[src/rtl/ifft4_sym_ctrl_if.sv]
// Bundle of the stream, core and status signals around the 4-point IFFT sequencer.
// master = the sequencer itself, slave = the surrounding mapper/core/FIFO side.
interface ifft4_sym_ctrl_if #(
  parameter int DW = 8
);
  logic [1:0]           cp_len;
  logic                 in_valid;
  logic                 in_ready;
  logic signed [DW-1:0] in_re, in_im;
  logic                 core_ce;
  logic signed [DW-1:0] core_re0, core_re1, core_re2, core_re3;
  logic signed [DW-1:0] core_im0, core_im1, core_im2, core_im3;
  logic signed [DW-1:0] core_xre0, core_xre1, core_xre2, core_xre3;
  logic signed [DW-1:0] core_xim0, core_xim1, core_xim2, core_xim3;
  logic                 out_valid;
  logic                 out_ready;
  logic signed [DW-1:0] out_re, out_im;
  logic                 sym_done;
  logic [15:0]          sym_cnt;

  modport master (
    input  cp_len, in_valid, in_re, in_im,
           core_xre0, core_xre1, core_xre2, core_xre3,
           core_xim0, core_xim1, core_xim2, core_xim3,
           out_ready,
    output in_ready, core_ce,
           core_re0, core_re1, core_re2, core_re3,
           core_im0, core_im1, core_im2, core_im3,
           out_valid, out_re, out_im, sym_done, sym_cnt
  );

  modport slave (
    output cp_len, in_valid, in_re, in_im,
           core_xre0, core_xre1, core_xre2, core_xre3,
           core_xim0, core_xim1, core_xim2, core_xim3,
           out_ready,
    input  in_ready, core_ce,
           core_re0, core_re1, core_re2, core_re3,
           core_im0, core_im1, core_im2, core_im3,
           out_valid, out_re, out_im, sym_done, sym_cnt
  );
endinterface

[src/rtl/ifft4_sym_ctrl.sv]
// Symbol sequencer for the 4-point IFFT core: serial-to-parallel fill, core latency
// timing, output capture and serial drain with a cyclic prefix of 0..3 samples.
module ifft4_sym_ctrl #(
  parameter int DW       = 8,
  parameter int CORE_LAT = 2
) (
  input  logic            clk,
  input  logic            rst,
  ifft4_sym_ctrl_if.master bus
);
  localparam int WW = $clog2(CORE_LAT) + 1;
  localparam logic [WW-1:0] WLOAD = WW'(CORE_LAT - 1);

  localparam logic [1:0] S_FILL   = 2'd0;
  localparam logic [1:0] S_LAUNCH = 2'd1;
  localparam logic [1:0] S_WAIT   = 2'd2;
  localparam logic [1:0] S_DRAIN  = 2'd3;

  logic [1:0]           state_q, state_d;
  logic [1:0]           idx_q, idx_d;
  logic [WW-1:0]        wcnt_q, wcnt_d;
  logic [1:0]           cp_q, cp_d;
  logic [2:0]           rptr_q, rptr_d;
  logic                 out_valid_q, out_valid_d;
  logic signed [DW-1:0] out_re_q, out_re_d, out_im_q, out_im_d;
  logic [15:0]          sym_cnt_q, sym_cnt_d;
  logic signed [DW-1:0] core_re_q [4];
  logic signed [DW-1:0] core_re_d [4];
  logic signed [DW-1:0] core_im_q [4];
  logic signed [DW-1:0] core_im_d [4];
  logic signed [DW-1:0] buf_re_q [4];
  logic signed [DW-1:0] buf_re_d [4];
  logic signed [DW-1:0] buf_im_q [4];
  logic signed [DW-1:0] buf_im_d [4];
  logic signed [DW-1:0] xre [4];
  logic signed [DW-1:0] xim [4];

  logic       in_ready_c, in_fire, out_fire, last_c;
  logic [1:0] first_idx, next_idx;

  assign xre[0] = bus.core_xre0;
  assign xre[1] = bus.core_xre1;
  assign xre[2] = bus.core_xre2;
  assign xre[3] = bus.core_xre3;
  assign xim[0] = bus.core_xim0;
  assign xim[1] = bus.core_xim1;
  assign xim[2] = bus.core_xim2;
  assign xim[3] = bus.core_xim3;

  assign in_ready_c = (state_q == S_FILL) && !rst;
  assign in_fire    = in_ready_c && bus.in_valid;
  assign out_fire   = out_valid_q && bus.out_ready;
  assign last_c     = rptr_q == ({1'b0, cp_q} + 3'd3);
  // Emission position p maps to buffer index (p - cp) mod 4: the prefix wraps onto the tail.
  assign first_idx  = 2'd0 - cp_q;
  assign next_idx   = rptr_q[1:0] + 2'd1 - cp_q;

  always_comb begin
    state_d     = state_q;
    idx_d       = idx_q;
    wcnt_d      = wcnt_q;
    cp_d        = cp_q;
    rptr_d      = rptr_q;
    out_valid_d = out_valid_q;
    out_re_d    = out_re_q;
    out_im_d    = out_im_q;
    sym_cnt_d   = sym_cnt_q;
    core_re_d   = core_re_q;
    core_im_d   = core_im_q;
    buf_re_d    = buf_re_q;
    buf_im_d    = buf_im_q;
    case (state_q)
      S_FILL: begin
        if (in_fire) begin
          core_re_d[idx_q] = bus.in_re;
          core_im_d[idx_q] = bus.in_im;
          idx_d            = idx_q + 2'd1;
          if (idx_q == 2'd3) state_d = S_LAUNCH;
        end
      end
      S_LAUNCH: begin
        cp_d    = bus.cp_len;
        wcnt_d  = WLOAD;
        state_d = S_WAIT;
      end
      S_WAIT: begin
        if (wcnt_q == '0) begin
          buf_re_d    = xre;
          buf_im_d    = xim;
          out_re_d    = xre[first_idx];
          out_im_d    = xim[first_idx];
          out_valid_d = 1'b1;
          rptr_d      = '0;
          state_d     = S_DRAIN;
        end else begin
          wcnt_d = wcnt_q - WW'(1);
        end
      end
      default: begin
        if (out_fire) begin
          if (last_c) begin
            out_valid_d = 1'b0;
            sym_cnt_d   = sym_cnt_q + 16'd1;
            state_d     = S_FILL;
          end else begin
            rptr_d   = rptr_q + 3'd1;
            out_re_d = buf_re_q[next_idx];
            out_im_d = buf_im_q[next_idx];
          end
        end
      end
    endcase
  end

  always_ff @(posedge clk or posedge rst) begin
    if (rst) begin
      state_q     <= S_FILL;
      idx_q       <= '0;
      wcnt_q      <= '0;
      cp_q        <= '0;
      rptr_q      <= '0;
      out_valid_q <= 1'b0;
      out_re_q    <= '0;
      out_im_q    <= '0;
      sym_cnt_q   <= '0;
      for (int unsigned i = 0; i < 4; i++) begin
        core_re_q[i] <= '0;
        core_im_q[i] <= '0;
        buf_re_q[i]  <= '0;
        buf_im_q[i]  <= '0;
      end
    end else begin
      state_q     <= state_d;
      idx_q       <= idx_d;
      wcnt_q      <= wcnt_d;
      cp_q        <= cp_d;
      rptr_q      <= rptr_d;
      out_valid_q <= out_valid_d;
      out_re_q    <= out_re_d;
      out_im_q    <= out_im_d;
      sym_cnt_q   <= sym_cnt_d;
      core_re_q   <= core_re_d;
      core_im_q   <= core_im_d;
      buf_re_q    <= buf_re_d;
      buf_im_q    <= buf_im_d;
    end
  end

  assign bus.in_ready  = in_ready_c;
  assign bus.core_ce   = (state_q == S_LAUNCH) || (state_q == S_WAIT);
  assign bus.core_re0  = core_re_q[0];
  assign bus.core_re1  = core_re_q[1];
  assign bus.core_re2  = core_re_q[2];
  assign bus.core_re3  = core_re_q[3];
  assign bus.core_im0  = core_im_q[0];
  assign bus.core_im1  = core_im_q[1];
  assign bus.core_im2  = core_im_q[2];
  assign bus.core_im3  = core_im_q[3];
  assign bus.out_valid = out_valid_q;
  assign bus.out_re    = out_re_q;
  assign bus.out_im    = out_im_q;
  assign bus.sym_done  = out_fire && last_c && (state_q == S_DRAIN);
  assign bus.sym_cnt   = sym_cnt_q;
endmodule

[src/flat_wrapper.sv]
// flat-port wrapper written by rule: the top's interface ports become plain ports
module ifft4_sym_ctrl_flat 
#(
  parameter int DW       = 8,
  parameter int CORE_LAT = 2
)
  (clk, rst, bus_cp_len, bus_in_valid, bus_in_re, bus_in_im, bus_core_xre0, bus_core_xre1, bus_core_xre2, bus_core_xre3, bus_core_xim0, bus_core_xim1, bus_core_xim2, bus_core_xim3, bus_out_ready, bus_in_ready, bus_core_ce, bus_core_re0, bus_core_re1, bus_core_re2, bus_core_re3, bus_core_im0, bus_core_im1, bus_core_im2, bus_core_im3, bus_out_valid, bus_out_re, bus_out_im, bus_sym_done, bus_sym_cnt);
  ifft4_sym_ctrl_if #(.DW(DW)) bus_i ();
  input  logic clk;
  input  logic rst;
  input wire logic [$bits(bus_i.cp_len)-1:0] bus_cp_len;
  input wire logic [$bits(bus_i.in_valid)-1:0] bus_in_valid;
  input wire logic [$bits(bus_i.in_re)-1:0] bus_in_re;
  input wire logic [$bits(bus_i.in_im)-1:0] bus_in_im;
  input wire logic [$bits(bus_i.core_xre0)-1:0] bus_core_xre0;
  input wire logic [$bits(bus_i.core_xre1)-1:0] bus_core_xre1;
  input wire logic [$bits(bus_i.core_xre2)-1:0] bus_core_xre2;
  input wire logic [$bits(bus_i.core_xre3)-1:0] bus_core_xre3;
  input wire logic [$bits(bus_i.core_xim0)-1:0] bus_core_xim0;
  input wire logic [$bits(bus_i.core_xim1)-1:0] bus_core_xim1;
  input wire logic [$bits(bus_i.core_xim2)-1:0] bus_core_xim2;
  input wire logic [$bits(bus_i.core_xim3)-1:0] bus_core_xim3;
  input wire logic [$bits(bus_i.out_ready)-1:0] bus_out_ready;
  output wire logic [$bits(bus_i.in_ready)-1:0] bus_in_ready;
  output wire logic [$bits(bus_i.core_ce)-1:0] bus_core_ce;
  output wire logic [$bits(bus_i.core_re0)-1:0] bus_core_re0;
  output wire logic [$bits(bus_i.core_re1)-1:0] bus_core_re1;
  output wire logic [$bits(bus_i.core_re2)-1:0] bus_core_re2;
  output wire logic [$bits(bus_i.core_re3)-1:0] bus_core_re3;
  output wire logic [$bits(bus_i.core_im0)-1:0] bus_core_im0;
  output wire logic [$bits(bus_i.core_im1)-1:0] bus_core_im1;
  output wire logic [$bits(bus_i.core_im2)-1:0] bus_core_im2;
  output wire logic [$bits(bus_i.core_im3)-1:0] bus_core_im3;
  output wire logic [$bits(bus_i.out_valid)-1:0] bus_out_valid;
  output wire logic [$bits(bus_i.out_re)-1:0] bus_out_re;
  output wire logic [$bits(bus_i.out_im)-1:0] bus_out_im;
  output wire logic [$bits(bus_i.sym_done)-1:0] bus_sym_done;
  output wire logic [$bits(bus_i.sym_cnt)-1:0] bus_sym_cnt;
  assign bus_i.cp_len = bus_cp_len;
  assign bus_i.in_valid = bus_in_valid;
  assign bus_i.in_re = bus_in_re;
  assign bus_i.in_im = bus_in_im;
  assign bus_i.core_xre0 = bus_core_xre0;
  assign bus_i.core_xre1 = bus_core_xre1;
  assign bus_i.core_xre2 = bus_core_xre2;
  assign bus_i.core_xre3 = bus_core_xre3;
  assign bus_i.core_xim0 = bus_core_xim0;
  assign bus_i.core_xim1 = bus_core_xim1;
  assign bus_i.core_xim2 = bus_core_xim2;
  assign bus_i.core_xim3 = bus_core_xim3;
  assign bus_i.out_ready = bus_out_ready;
  assign bus_in_ready = bus_i.in_ready;
  assign bus_core_ce = bus_i.core_ce;
  assign bus_core_re0 = bus_i.core_re0;
  assign bus_core_re1 = bus_i.core_re1;
  assign bus_core_re2 = bus_i.core_re2;
  assign bus_core_re3 = bus_i.core_re3;
  assign bus_core_im0 = bus_i.core_im0;
  assign bus_core_im1 = bus_i.core_im1;
  assign bus_core_im2 = bus_i.core_im2;
  assign bus_core_im3 = bus_i.core_im3;
  assign bus_out_valid = bus_i.out_valid;
  assign bus_out_re = bus_i.out_re;
  assign bus_out_im = bus_i.out_im;
  assign bus_sym_done = bus_i.sym_done;
  assign bus_sym_cnt = bus_i.sym_cnt;
  ifft4_sym_ctrl #(.DW(DW), .CORE_LAT(CORE_LAT)) u_core (.clk(clk), .rst(rst), .bus(bus_i));
endmodule
[config.mk]
export PLATFORM = ihp-sg13g2
export DESIGN_NAME = ifft4_sym_ctrl_flat
export DESIGN_NICKNAME = d
export VERILOG_FILES = /design/src/rtl/ifft4_sym_ctrl_if.sv /design/src/rtl/ifft4_sym_ctrl.sv /design/src/flat_wrapper.sv
export SDC_FILE = /design/constraint.sdc
export NUM_CORES = 1
export LEC_CHECK = 0
export CORE_ASPECT_RATIO = 0.5
export CORE_UTILIZATION = 56
export CTS_CLUSTER_DIAMETER = 120
export DETAILED_ROUTE_END_ITERATION = 10
export DONT_BUFFER_PORTS = 1
export GPL_ROUTABILITY_DRIVEN = 0
export GPL_TIMING_DRIVEN = 0
export PLACE_DENSITY = 0.77
export RECOVER_POWER = 100
export SYNTH_ARGS = -nofsm -noshare
export SYNTH_HDL_FRONTEND = slang
export SYNTH_SLANG_ARGS = --single-unit
export TNS_END_PERCENT = 10
[constraint.sdc]
create_clock -name clk -period 3.4 [get_ports clk]
set_input_delay 0.17 -clock clk [delete_from_list [all_inputs] [get_ports clk]]
set_output_delay 0.17 -clock clk [all_outputs]
set_load 0.005 [all_outputs]
==> run metrics, run 1 <==
status=finished with violations; failing checks=max-fanout violations; I/O pin total=186; share of layout cells above drive strength 1=8.61%; Post-CTS Setup Inserts=0; crit-path most repeated cell=buf_1; Worst Hold Class=in -> reg; HPWL after detailed placement=22.8 mm; Setup WS post-layout=0.877 ns; Final Core Density=70.8%; Pre-antenna DRT Iters=4; post-CTS sizing=0; CTS tree=built; clock slew at reported path FFs=0.03 ns; area growth from synthesis to layout=20.6%; Cell Area, Synth=14700 sq um; Syn Inst Count=607; Yosys cell types=34; initial DRC count=444; Final Hold Fails=0; Die Wd=264 um; die height=150 um; Setup crit end=u_core.bus.out_im[2]; fillers=968; Finished Layout Cells=813; max-fanout violation count=1; Longest Clk Path Bufs=3; CTS H-tree depth=5; RSZ-0062 raised after global routing=no; minimum clock period after layout=2.52 ns; GRT Util Overall=10.8%; final setup fails=0; sequential-to-total area share from yosys stat=57.3%; largest stage delay on the critical path=0.44 ns; Crit Path Max Fanout=8; final max-slew violation count=0; first-pass GRT wire length=47.6 mm; Initial Util=58.7%; Layout Nets=889; FP Rows=29; part of the cycle the worst path needs=74.2%; Cell Pwr Density=278 nW/um^2; CTS Hold Buffers Added=84; Avg Inst Size Synth=24.2 sq um; DR DRC count=0; Post-Syn Nets=693; vias per cell=6.98; largest net degree at the start of global routing=17; Worst EP required=3.64 ns; n_taps=0; Total Routed Length=32.3 mm; Final ANT Viol Nets=0; Arr. time, crit path=2.76 ns; core area=25000 sq um; vias in the first global route=5875; DP Worst Slack=1.44 ns; Seq cells post-synth=172; Reg2Reg Depth=10; reg2reg end=u_core.bus.out_im[2]; f_max=396 MHz; worst vdd ir=5.39 mV; CTS root buffer=buf_8; total die area=39500 sq um; Placed Cells=668; CP startpoint=u_core.rptr_q[0]; CP Cell Sequence=dlygate4sd3_1 > buf_1 > nor2b_1 > nand4_1 > nand4_1 > buf_1 > dlygate4sd3_1 > buf_1 > or4_1 > nand3_1; gr ovfl total=0; CTS sink count=172; CP Capture Type=flip-flop; measured slew at the worst slew-check pin=0.463 ns; drt wl/cell=39.7 um; slowest CP cell=dlygate4sd3_1; Max transition margin=81.5%; worst hold slack=0.0657 ns; dominant synthesized flop cell=dfrbpq_1; cts bufs inserted=49; startpoint types=flip-flop; Inserted Diodes=0; RR Startpoint=u_core.rptr_q[0]; CP Class=reg -> reg; R2R Setup Slk=0.88 ns; initial antenna violation count=0; Via Count=5672; Setup Skew=0.00785 ns; YS warnings=1; worst skew pair latency=0.37 ns; max cap viols=0; leakage power=624 nW; Port-buffer cells=0
==> where the power goes <==
group,internal [mW],switching (mW),total (mW)
sequential,2.73,0.00407,2.74
clock,1.41,0.678,2.08
combinational,0.0671,0.0475,0.115
total,4.20,0.730,4.93
==> cell type report <==
| class | count | area, sq um | area share, % |
|---|---|---|---|
| clock inverters | 12 | 65.3 | 0.368 |
| clock buffers | 49 | 1500 | 8.48 |
| repair buffers | 145 | 1810 | 10.2 |
| flip-flops and latches | 172 | 8430 | 47.5 |
| inverters | 14 | 76.2 | 0.430 |
| plain buffers | 45 | 479 | 2.70 |
| multi-input cells | 376 | 5360 | 30.3 |
==> routing by layer <==
layer | up-vias | track usage, % | wire [um]
Metal5 | - | 0 | 17
Metal3 | 162 | 15.3 | 13000
Metal2 | 2771 | 29.1 | 18100
Metal4 | 4 | 0.531 | 1150
Metal1 | 2735 | - | -
==> cells in the mapped netlist (4+ instances only) <==
cell / n / area share (%)
dfrbpq_1: 172 / 57
mux2_1: 143 / 18
nor2_1: 39 / 1.9
nand3_1: 37 / 2.3
nand2_1: 31 / 1.5
xnor2_1: 20 / 2.0
buf_8: 17 / 2.7
a22oi_1: 16 / 1.2
mux4_1: 16 / 4.1
inv_1: 14 / 0.52
nand4_1: 13 / 0.96
buf_2: 11 / 0.68
buf_4: 11 / 1.1
o21ai_1: 9 / 0.56
or4_1: 9 / 0.89
or3_1: 7 / 0.61
and2_1: 6 / 0.37
nand2b_1: 4 / 0.25
==> cell families (layout without fill, tap and decap cells) <==
kind of cell	count (synthesis)	after routing	synth area share, %
buffers and inverters	59	265	6.09
xor gates and xnor gates	21	21	2.07
DFF	172	172	57.3
AOI/OAI and AO/OA	30	30	2.09
muxes	161	161	22.1
and+or+nand+nor	164	164	10.3
==> critical path: cells and delay by family (launching register included) <==
family | cells | cell delay [ns]
buffers and inverters | 5 | 1.37
flip-flops | 1 | 0.16
AND/OR/NAND/NOR | 5 | 0.86
==> cells in the final DEF (no fill, tap or decap), types with 17 or more instances in the layout <==
cell type,netlist,final
buf_16,3,17
nor2_1,39,39
buf_1,3,88
mux2_1,143,143
dlygate4sd3_1,0,87
nand3_1,37,37
buf_8,17,35
nand2_1,31,31
inv_1,14,26
xnor2_1,20,20
dfrbpq_1,172,172
==> worst min path at each step <==
stage	depth (start not counted)	slack, ns	startpoint	to
2_1_floorplan	1	0.27	u_core.bus.sym_cnt[15]	u_core.bus.sym_cnt[15]
3_3_place_gp	2	0.29	u_core.wcnt_q[1]	u_core.wcnt_q[1]
3_5_place_dp	2	0.30	u_core.wcnt_q[1]	u_core.wcnt_q[1]
4_1_cts	3	0.01	rst	u_core.idx_q[1]
5_1_grt	3	0.05	bus_out_ready	u_core.state_q[0]
6_report	3	0.07	bus_out_ready	u_core.state_q[0]
==> per-stage QoR <==
step	cell area, sq um	total power, mW	TNS [ns]
6_report	17700	4.93	0
5_1_grt	17700	5.04	0
4_1_cts	18100	4.94	0
3_5_place_dp	15100	2.81	0
3_3_place_gp	14700	2.82	-143.20
2_1_floorplan	14700	2.81	0
Power figures use the tool's default switching activity.
==> run 2, diff against run 1 <==
--- a/config.mk
+++ b/config.mk
@@ -6,13 +6,13 @@
 export NUM_CORES = 1
 export LEC_CHECK = 0
 export CORE_ASPECT_RATIO = 0.5
-export CORE_UTILIZATION = 56
+export CORE_UTILIZATION = 59
 export CTS_CLUSTER_DIAMETER = 120
 export DETAILED_ROUTE_END_ITERATION = 10
 export DONT_BUFFER_PORTS = 1
 export GPL_ROUTABILITY_DRIVEN = 0
 export GPL_TIMING_DRIVEN = 0
-export PLACE_DENSITY = 0.77
+export PLACE_DENSITY = 0.78
 export RECOVER_POWER = 100
 export SYNTH_ARGS = -nofsm -noshare
 export SYNTH_HDL_FRONTEND = slang
==> constraint.sdc (replaced) <==
create_clock -name clk -period 2.57 [get_ports clk]
set_input_delay 0.1285 -clock clk [delete_from_list [all_inputs] [get_ports clk]]
set_output_delay 0.1285 -clock clk [all_outputs]
set_load 0.005 [all_outputs]
==> run 2 against run 1 <==
  * Core utilization rose by 2.2 points
  * Global-route usage increased by 0.50 points
  * Highest routed layer unchanged
  * Power rose by 32%
  * Wire length up 1.6%
  * The run still ends with max-fanout violations unresolved
  * Clock skew is essentially flat
  * Largest power group unchanged
  * Sequential share of layout area down 0.23 points
  * Sequential power rose by 32%
  * Final area increased by 0.48%
  * Critical path type unchanged
==> run metrics, run 2 (synthesis results as in run 1) <==
max cap viols=0 (unchanged); Setup WS post-layout=0.385 ns (was 0.877 ns); CTS tree=built (unchanged); initial DRC count=476 (was 444); I/O pin total=186 (unchanged); part of the cycle the worst path needs=85.0% (was 74.2%); area growth from synthesis to layout=21.2% (was 20.6%); DP Worst Slack=0.614 ns (was 1.44 ns); Initial Util=60.2% (was 58.7%); commonest non-fill, non-tap cell in the layout=dfrbpq_1 (unchanged); die height=147 um (was 150 um); Flop pwr share=55.4% (about the same); f_max=458 MHz (was 396 MHz); Hold Startpoint=bus_out_ready (unchanged); total die area=37800 sq um (was 39500 sq um); minimum clock period after layout=2.18 ns (was 2.52 ns); final max-slew violation count=0 (unchanged); drt wl/cell=40.3 um (was 39.7 um); vias in the first global route=5940 (was 5875); max-fanout violation count=1 (unchanged); Total Routed Length=32.8 mm (was 32.3 mm); Arr. time, crit path=2.42 ns (was 2.76 ns); gr ovfl total=0 (unchanged); final setup fails=0 (unchanged); initial antenna violation count=0 (unchanged); worst vdd ir=3.44 mV (was 5.39 mV); Via Count=5775 (was 5672); Worst Hold Class=in -> reg (unchanged); CTS sink count=172 (unchanged); NetSw=967 uW (was 730 uW); Pint=5.56 mW (was 4.20 mW); Worst EP required=2.81 ns (was 3.64 ns); Final Hold Fails=0 (unchanged); GRT Util Overall=11.3% (was 10.8%); Longest Clk Path Bufs=3 (unchanged); failing checks=max-fanout violations (unchanged); worst hold slack=0.0297 ns (was 0.0657 ns); CP Cell Sequence=buf_1 > nand2b_1 > dlygate4sd2_1 > buf_1 > nor3_1 > buf_2 > buf_8 > buf_1 > buf_1 > buf_1 > mux2_1 (was dlygate4sd3_1 > buf_1 > nor2b_1 > nand4_1 > nand4_1 > buf_1 > dlygate4sd3_1 > buf_1 > or4_1 > nand3_1); DR DRC count=0 (unchanged); CTS root buffer=buf_8 (unchanged); vias per cell=7.09 (was 6.98); measured slew at the worst slew-check pin=0.464 ns (was 0.463 ns); n_taps=0 (unchanged); RSZ-0062 raised after global routing=no (unchanged); FP Rows=29 (unchanged); R2R Setup Slk=0.39 ns (was 0.88 ns); crit-path most repeated cell=buf_1 (unchanged); first-pass GRT wire length=48.5 mm (was 47.6 mm); Placed Cells=668 (unchanged); Crit Path Max Fanout=8 (unchanged); share of layout cells above drive strength 1=8.97% (was 8.61%); Reg2Reg Depth=11 (was 10); cts bufs inserted=49 (unchanged); Finished Layout Cells=814 (was 813); Layout Nets=890 (was 889); depth of the worst hold-timing path=3 (unchanged); CP Capture Type=flip-flop (unchanged); RR Startpoint=u_core.state_q[0] (was u_core.rptr_q[0]); core area=24400 sq um (was 25000 sq um); Port-buffer cells=0 (unchanged); fraction of power spent switching nets=14.8% (about the same); most frequent cells in the layout=172 x dfrbpq_1, 144 x mux2_1, 88 x buf_1, 85 x dlygate4sd3_1 (was 172 x dfrbpq_1, 143 x mux2_1, 88 x buf_1, 87 x dlygate4sd3_1, 39 x nor2_1); Die Wd=258 um (was 264 um); clock power share=42.2% (about the same); CTS H-tree depth=5 (unchanged); Max transition margin=81.5% (about the same); largest stage delay on the critical path=0.28 ns (was 0.44 ns); Setup Skew=0.00758 ns (was 0.00785 ns); power share of the combinational group=2.4% (was 2.3%); CP Class=reg -> reg (unchanged); slowest CP cell=buf_1 (was dlygate4sd3_1); Cell Pwr Density=367 nW/um^2 (was 278 nW/um^2); leakage power=588 nW (was 624 nW); largest net degree at the start of global routing=17 (unchanged); Inserted Diodes=0 (unchanged); HPWL after detailed placement=22.7 mm (was 22.8 mm); hold endpoint=u_core.state_q[0] (unchanged); Pre-antenna DRT Iters=4 (unchanged); startpoint types=flip-flop (unchanged); Final ANT Viol Nets=0 (unchanged); clock slew at reported path FFs=0.03 ns (about the same); Setup TNS=0 ns (unchanged); reg2reg end=u_core.buf_re_q[24] (was u_core.bus.out_im[2]); worst skew pair latency=0.37 ns (about the same); status=finished with violations (unchanged)
## run 2: cell count changes in the layout (fill, tap and decap cells not counted), sizes merged
cell / previous run / this run
buf: 151 / 154
dlygate4sd3: 87 / 85
## run 2: worst max path at each step
stage / startpoint / to / slack, ns / cells after the start
5_1_grt: u_core.state_q[0] / u_core.buf_re_q[24] / 0.27 / 11
2_1_floorplan: rst / u_core.buf_im_q[0] / 0.75 / 1
6_report: u_core.state_q[0] / u_core.buf_re_q[24] / 0.39 / 11
4_1_cts: u_core.state_q[0] / u_core.buf_im_q[26] / 0.56 / 11
3_5_place_dp: u_core.state_q[0] / u_core.buf_im_q[26] / 0.61 / 11
3_3_place_gp: rst / u_core.buf_im_q[24] / 0.22 / 1
## run 2: area by class of cell
type                    count  area, sq um
plain buffers              45          546
clock buffers              49         1500
repair buffers            146         1830
clock inverters            12         65.3
inverters                  14         76.2
flip-flops and latches    172         8430
fillers                   869         6600
multi-input cells         376         5370
## run 2: per-stage QoR
| step | area (sq um) | power, mW | util, % |
|---|---|---|---|
| 3_5_place_dp | 15100 | 3.71 | 62.0 |
| 2_1_floorplan | 14700 | 3.70 | - |
| 4_1_cts | 18100 | 6.53 | 74.1 |
| 3_3_place_gp | 14700 | 3.71 | 60.2 |
| 5_1_grt | 17800 | 6.67 | 73.0 |
| 6_report | 17800 | 6.53 | 73.0 |
## run 2: power groups by stage
stage          clock, mW  combinational [mW]  sequential (mW)
4_1_cts             2.76               0.153             3.62
6_report            2.76               0.154             3.62
3_5_place_dp           0              0.0623             3.65
3_3_place_gp           0              0.0493             3.66
2_1_floorplan          0              0.0405             3.66
5_1_grt             2.89               0.163             3.62
## run 2: worst max-delay path: cells and delay by family (launching register included)
family / cells / cell delay (ns)
buf+inv: 8 / 1.44
mux: 1 / 0.23
simple gates: 2 / 0.22
flops: 1 / 0.17
## run 2: routing by layer
layer / wire length [um] / part of all wire [%] / GRT usage [%] / up-vias
Metal1: - / - / - / 2733
Metal2: 18000 / 55 / 29.5 / 2824
Metal3: 13600 / 41 / 16.8 / 216
Metal4: 1240 / 3.8 / 0.184 / 2
Metal5: 4 / 0.012 / 0 / -
## run 2: what timing repair did
item                                   CTS  global route
hold buffers                            85             0
setup buffers                            0             0
gates resized for setup                  0             0
endpoints found under the hold margin  132             0
==> run 3, diff against run 2 <==
--- a/config.mk
+++ b/config.mk
@@ -5,14 +5,16 @@
 export SDC_FILE = /design/constraint.sdc
 export NUM_CORES = 1
 export LEC_CHECK = 0
+export CELL_PAD_IN_SITES_DETAIL_PLACEMENT = 1
+export CELL_PAD_IN_SITES_GLOBAL_PLACEMENT = 1
 export CORE_ASPECT_RATIO = 0.5
-export CORE_UTILIZATION = 59
+export CORE_UTILIZATION = 52
 export CTS_CLUSTER_DIAMETER = 120
 export DETAILED_ROUTE_END_ITERATION = 10
 export DONT_BUFFER_PORTS = 1
 export GPL_ROUTABILITY_DRIVEN = 0
 export GPL_TIMING_DRIVEN = 0
-export PLACE_DENSITY = 0.78
+export PLACE_DENSITY = 0.81
 export RECOVER_POWER = 100
 export SYNTH_ARGS = -nofsm -noshare
 export SYNTH_HDL_FRONTEND = slang
==> run 3 against run 2 <==
  * The run still ends with max-fanout violations unresolved
  * Count of clock-buffer cells in the layout stayed put
  * First-iteration DRC count is 21% lower
  * Worst hold slack worse by 0.0033 ns
  * Wire length is 13% higher
  * Largest cell class unchanged
  * Largest power group unchanged
==> run metrics, run 3 (synthesis results as in run 1) <==
post-CTS sizing=0 (unchanged); share of layout cells above drive strength 1=9.23% (was 8.97%); worst hold slack=0.0265 ns (was 0.0297 ns); max cap viols=0 (unchanged); Worst Hold Class=in -> reg (unchanged); Total Routed Length=37.1 mm (was 32.8 mm); first-pass GRT wire length=54.6 mm (was 48.5 mm); n_taps=0 (unchanged); Initial Util=52.9% (was 60.2%); post-route cell area=17800 sq um (about the same); CTS tree=built (unchanged); CTS root buffer=buf_8 (unchanged); Longest Clk Path Bufs=3 (unchanged); Final ANT Viol Nets=0 (unchanged); Bufs and invs on worst path=8 (unchanged); initial DRC count=375 (was 476); CTS sink count=172 (unchanged); total die area=42000 sq um (was 37800 sq um); drt wl/cell=45.7 um (was 40.3 um); GRT Util Overall=11.6% (was 11.3%); startpoint types=flip-flop (unchanged); crit-path most repeated cell=buf_1 (unchanged); dpl cell area=15100 sq um (unchanged); final max-slew violation count=0 (unchanged); minimum clock period after layout=2.25 ns (was 2.18 ns); total stage count of the critical path=11 (unchanged); Layout Nets=889 (was 890); RSZ-0062 raised after global routing=no (unchanged); worst vdd ir=7.06 mV (was 3.44 mV); Setup Skew=0.00779 ns (was 0.00758 ns); largest stage delay on the critical path=0.29 ns (was 0.28 ns); die height=154 um (was 147 um); f_max=445 MHz (was 458 MHz); status=finished with violations (unchanged); cts bufs inserted=49 (unchanged); Register Area=8430 sq um (unchanged); DP Worst Slack=0.595 ns (was 0.614 ns); Finished Layout Cells=813 (was 814); max-fanout violation count=1 (unchanged); commonest non-fill, non-tap cell in the layout=dfrbpq_1 (unchanged); gr ovfl total=0 (unchanged); Post-CTS Setup Inserts=0 (unchanged); slowest CP cell=buf_1 (unchanged); crit-path leading delay family=buffers and inverters (unchanged); measured slew at the worst slew-check pin=0.473 ns (was 0.464 ns); CTS H-tree depth=5 (unchanged); Inserted Diodes=0 (unchanged); vias per cell=7.33 (was 7.09); I/O pin total=186 (unchanged); Final Core Density=64.1% (was 73.0%); Crit Path Max Fanout=8 (unchanged); most frequent cells in the layout=172 x dfrbpq_1, 143 x mux2_1, 87 x buf_1, 84 x dlygate4sd3_1, 39 x nor2_1 (was 172 x dfrbpq_1, 144 x mux2_1, 88 x buf_1, 85 x dlygate4sd3_1); fillers=1473 (was 869); Cell Pwr Density=369 nW/um^2 (was 367 nW/um^2); final setup fails=0 (unchanged); Die Wd=273 um (was 258 um); failing checks=max-fanout violations (unchanged); core area=27800 sq um (was 24400 sq um); CP Class=reg -> reg (unchanged); Setup TNS=0 ns (unchanged); PnR Total Power=6.57 mW (was 6.53 mW); CP Cell Sequence=buf_1 > nand2b_1 > buf_4 > buf_1 > nor3_1 > buf_1 > buf_1 > buf_1 > buf_1 > buf_1 > mux2_1 (was buf_1 > nand2b_1 > dlygate4sd2_1 > buf_1 > nor3_1 > buf_2 > buf_8 > buf_1 > buf_1 > buf_1 > mux2_1); CP Capture Type=flip-flop (unchanged); HPWL after detailed placement=23.9 mm (was 22.7 mm); Reg2Reg Depth=11 (unchanged); Pre-antenna DRT Iters=6 (was 4); initial antenna violation count=0 (unchanged); Arr. time, crit path=2.49 ns (was 2.42 ns); Placed Cells=668 (unchanged); vias in the first global route=6321 (was 5940); clock slew at reported path FFs=0.03 ns (about the same); Worst EP required=2.81 ns (about the same); worst skew pair latency=0.37 ns (about the same); Multi-input gate area=5360 sq um (was 5370 sq um); depth of the worst hold-timing path=3 (unchanged); FP Rows=31 (was 29); Max transition margin=81.1% (was 81.5%); Via Count=5963 (was 5775); largest net degree at the start of global routing=17 (unchanged); leakage power=705 nW (was 588 nW); DR DRC count=0 (unchanged); Final Hold Fails=0 (unchanged); Port-buffer cells=0 (unchanged); Setup WS post-layout=0.323 ns (was 0.385 ns); part of the cycle the worst path needs=87.4% (was 85.0%); area growth from synthesis to layout=21.2% (about the same)
==> run 3: changes by cell type in the layout (fill, tap and decap cells not counted), sizes merged <==
cell	change
buf	+1
dlygate4sd2	-1
dlygate4sd3	-1
==> run 3: per-layer routing <==
metal,vias up,wire length (um),GRT usage [%]
Metal1,2731,-,-
Metal2,2993,20700,30.9
Metal3,239,14700,16.3
Metal4,0,1810,0.690
Metal5,-,0,0
==> run 3: worst paths after layout <==
| check | start | endpoint | slack [ns] |
|---|---|---|---|
| max | u_core.state_q[0] | u_core.buf_im_q[26] | 0.32 |
| min | bus_out_ready | u_core.state_q[0] | 0.03 |
| max reg2reg | u_core.state_q[0] | u_core.buf_im_q[26] | 0.32 |
| min reg2reg | u_core.bus.sym_cnt[15] | u_core.bus.sym_cnt[15] | 0.31 |
| max in group asynchronous | rst | u_core.bus.core_re2[2] | 1.61 |
| min in group asynchronous | rst | u_core.rptr_q[0] | 0.25 |
==> run 3: worst min-delay path, stage by stage <==
cell and delay [ns]:
and2_1 0.06, a21o_1 0.10, nand3_1 0.04
==> run 3: power breakdown <==
group | total, mW | internal, mW | switching [mW]
logic | 0.156 | 0.0896 | 0.0664
clock network | 2.79 | 1.86 | 0.932
registers | 3.62 | 3.61 | 0.00557
==> run 3: cell type report <==
class	count	area share, %
flip-flops and latches	172	47.3
multi-input cells	376	30.1
repair buffers	145	10.2
clock buffers	49	8.45
plain buffers	45	3.15
inverters	14	0.428
clock inverters	12	0.367
==> run 3: repair_timing <==
action | 4_1_cts | 5_1_grt
endpoints found under the setup margin | 0 | 0
endpoints found under the hold margin | 132 | 0
hold buffers | 84 | 0
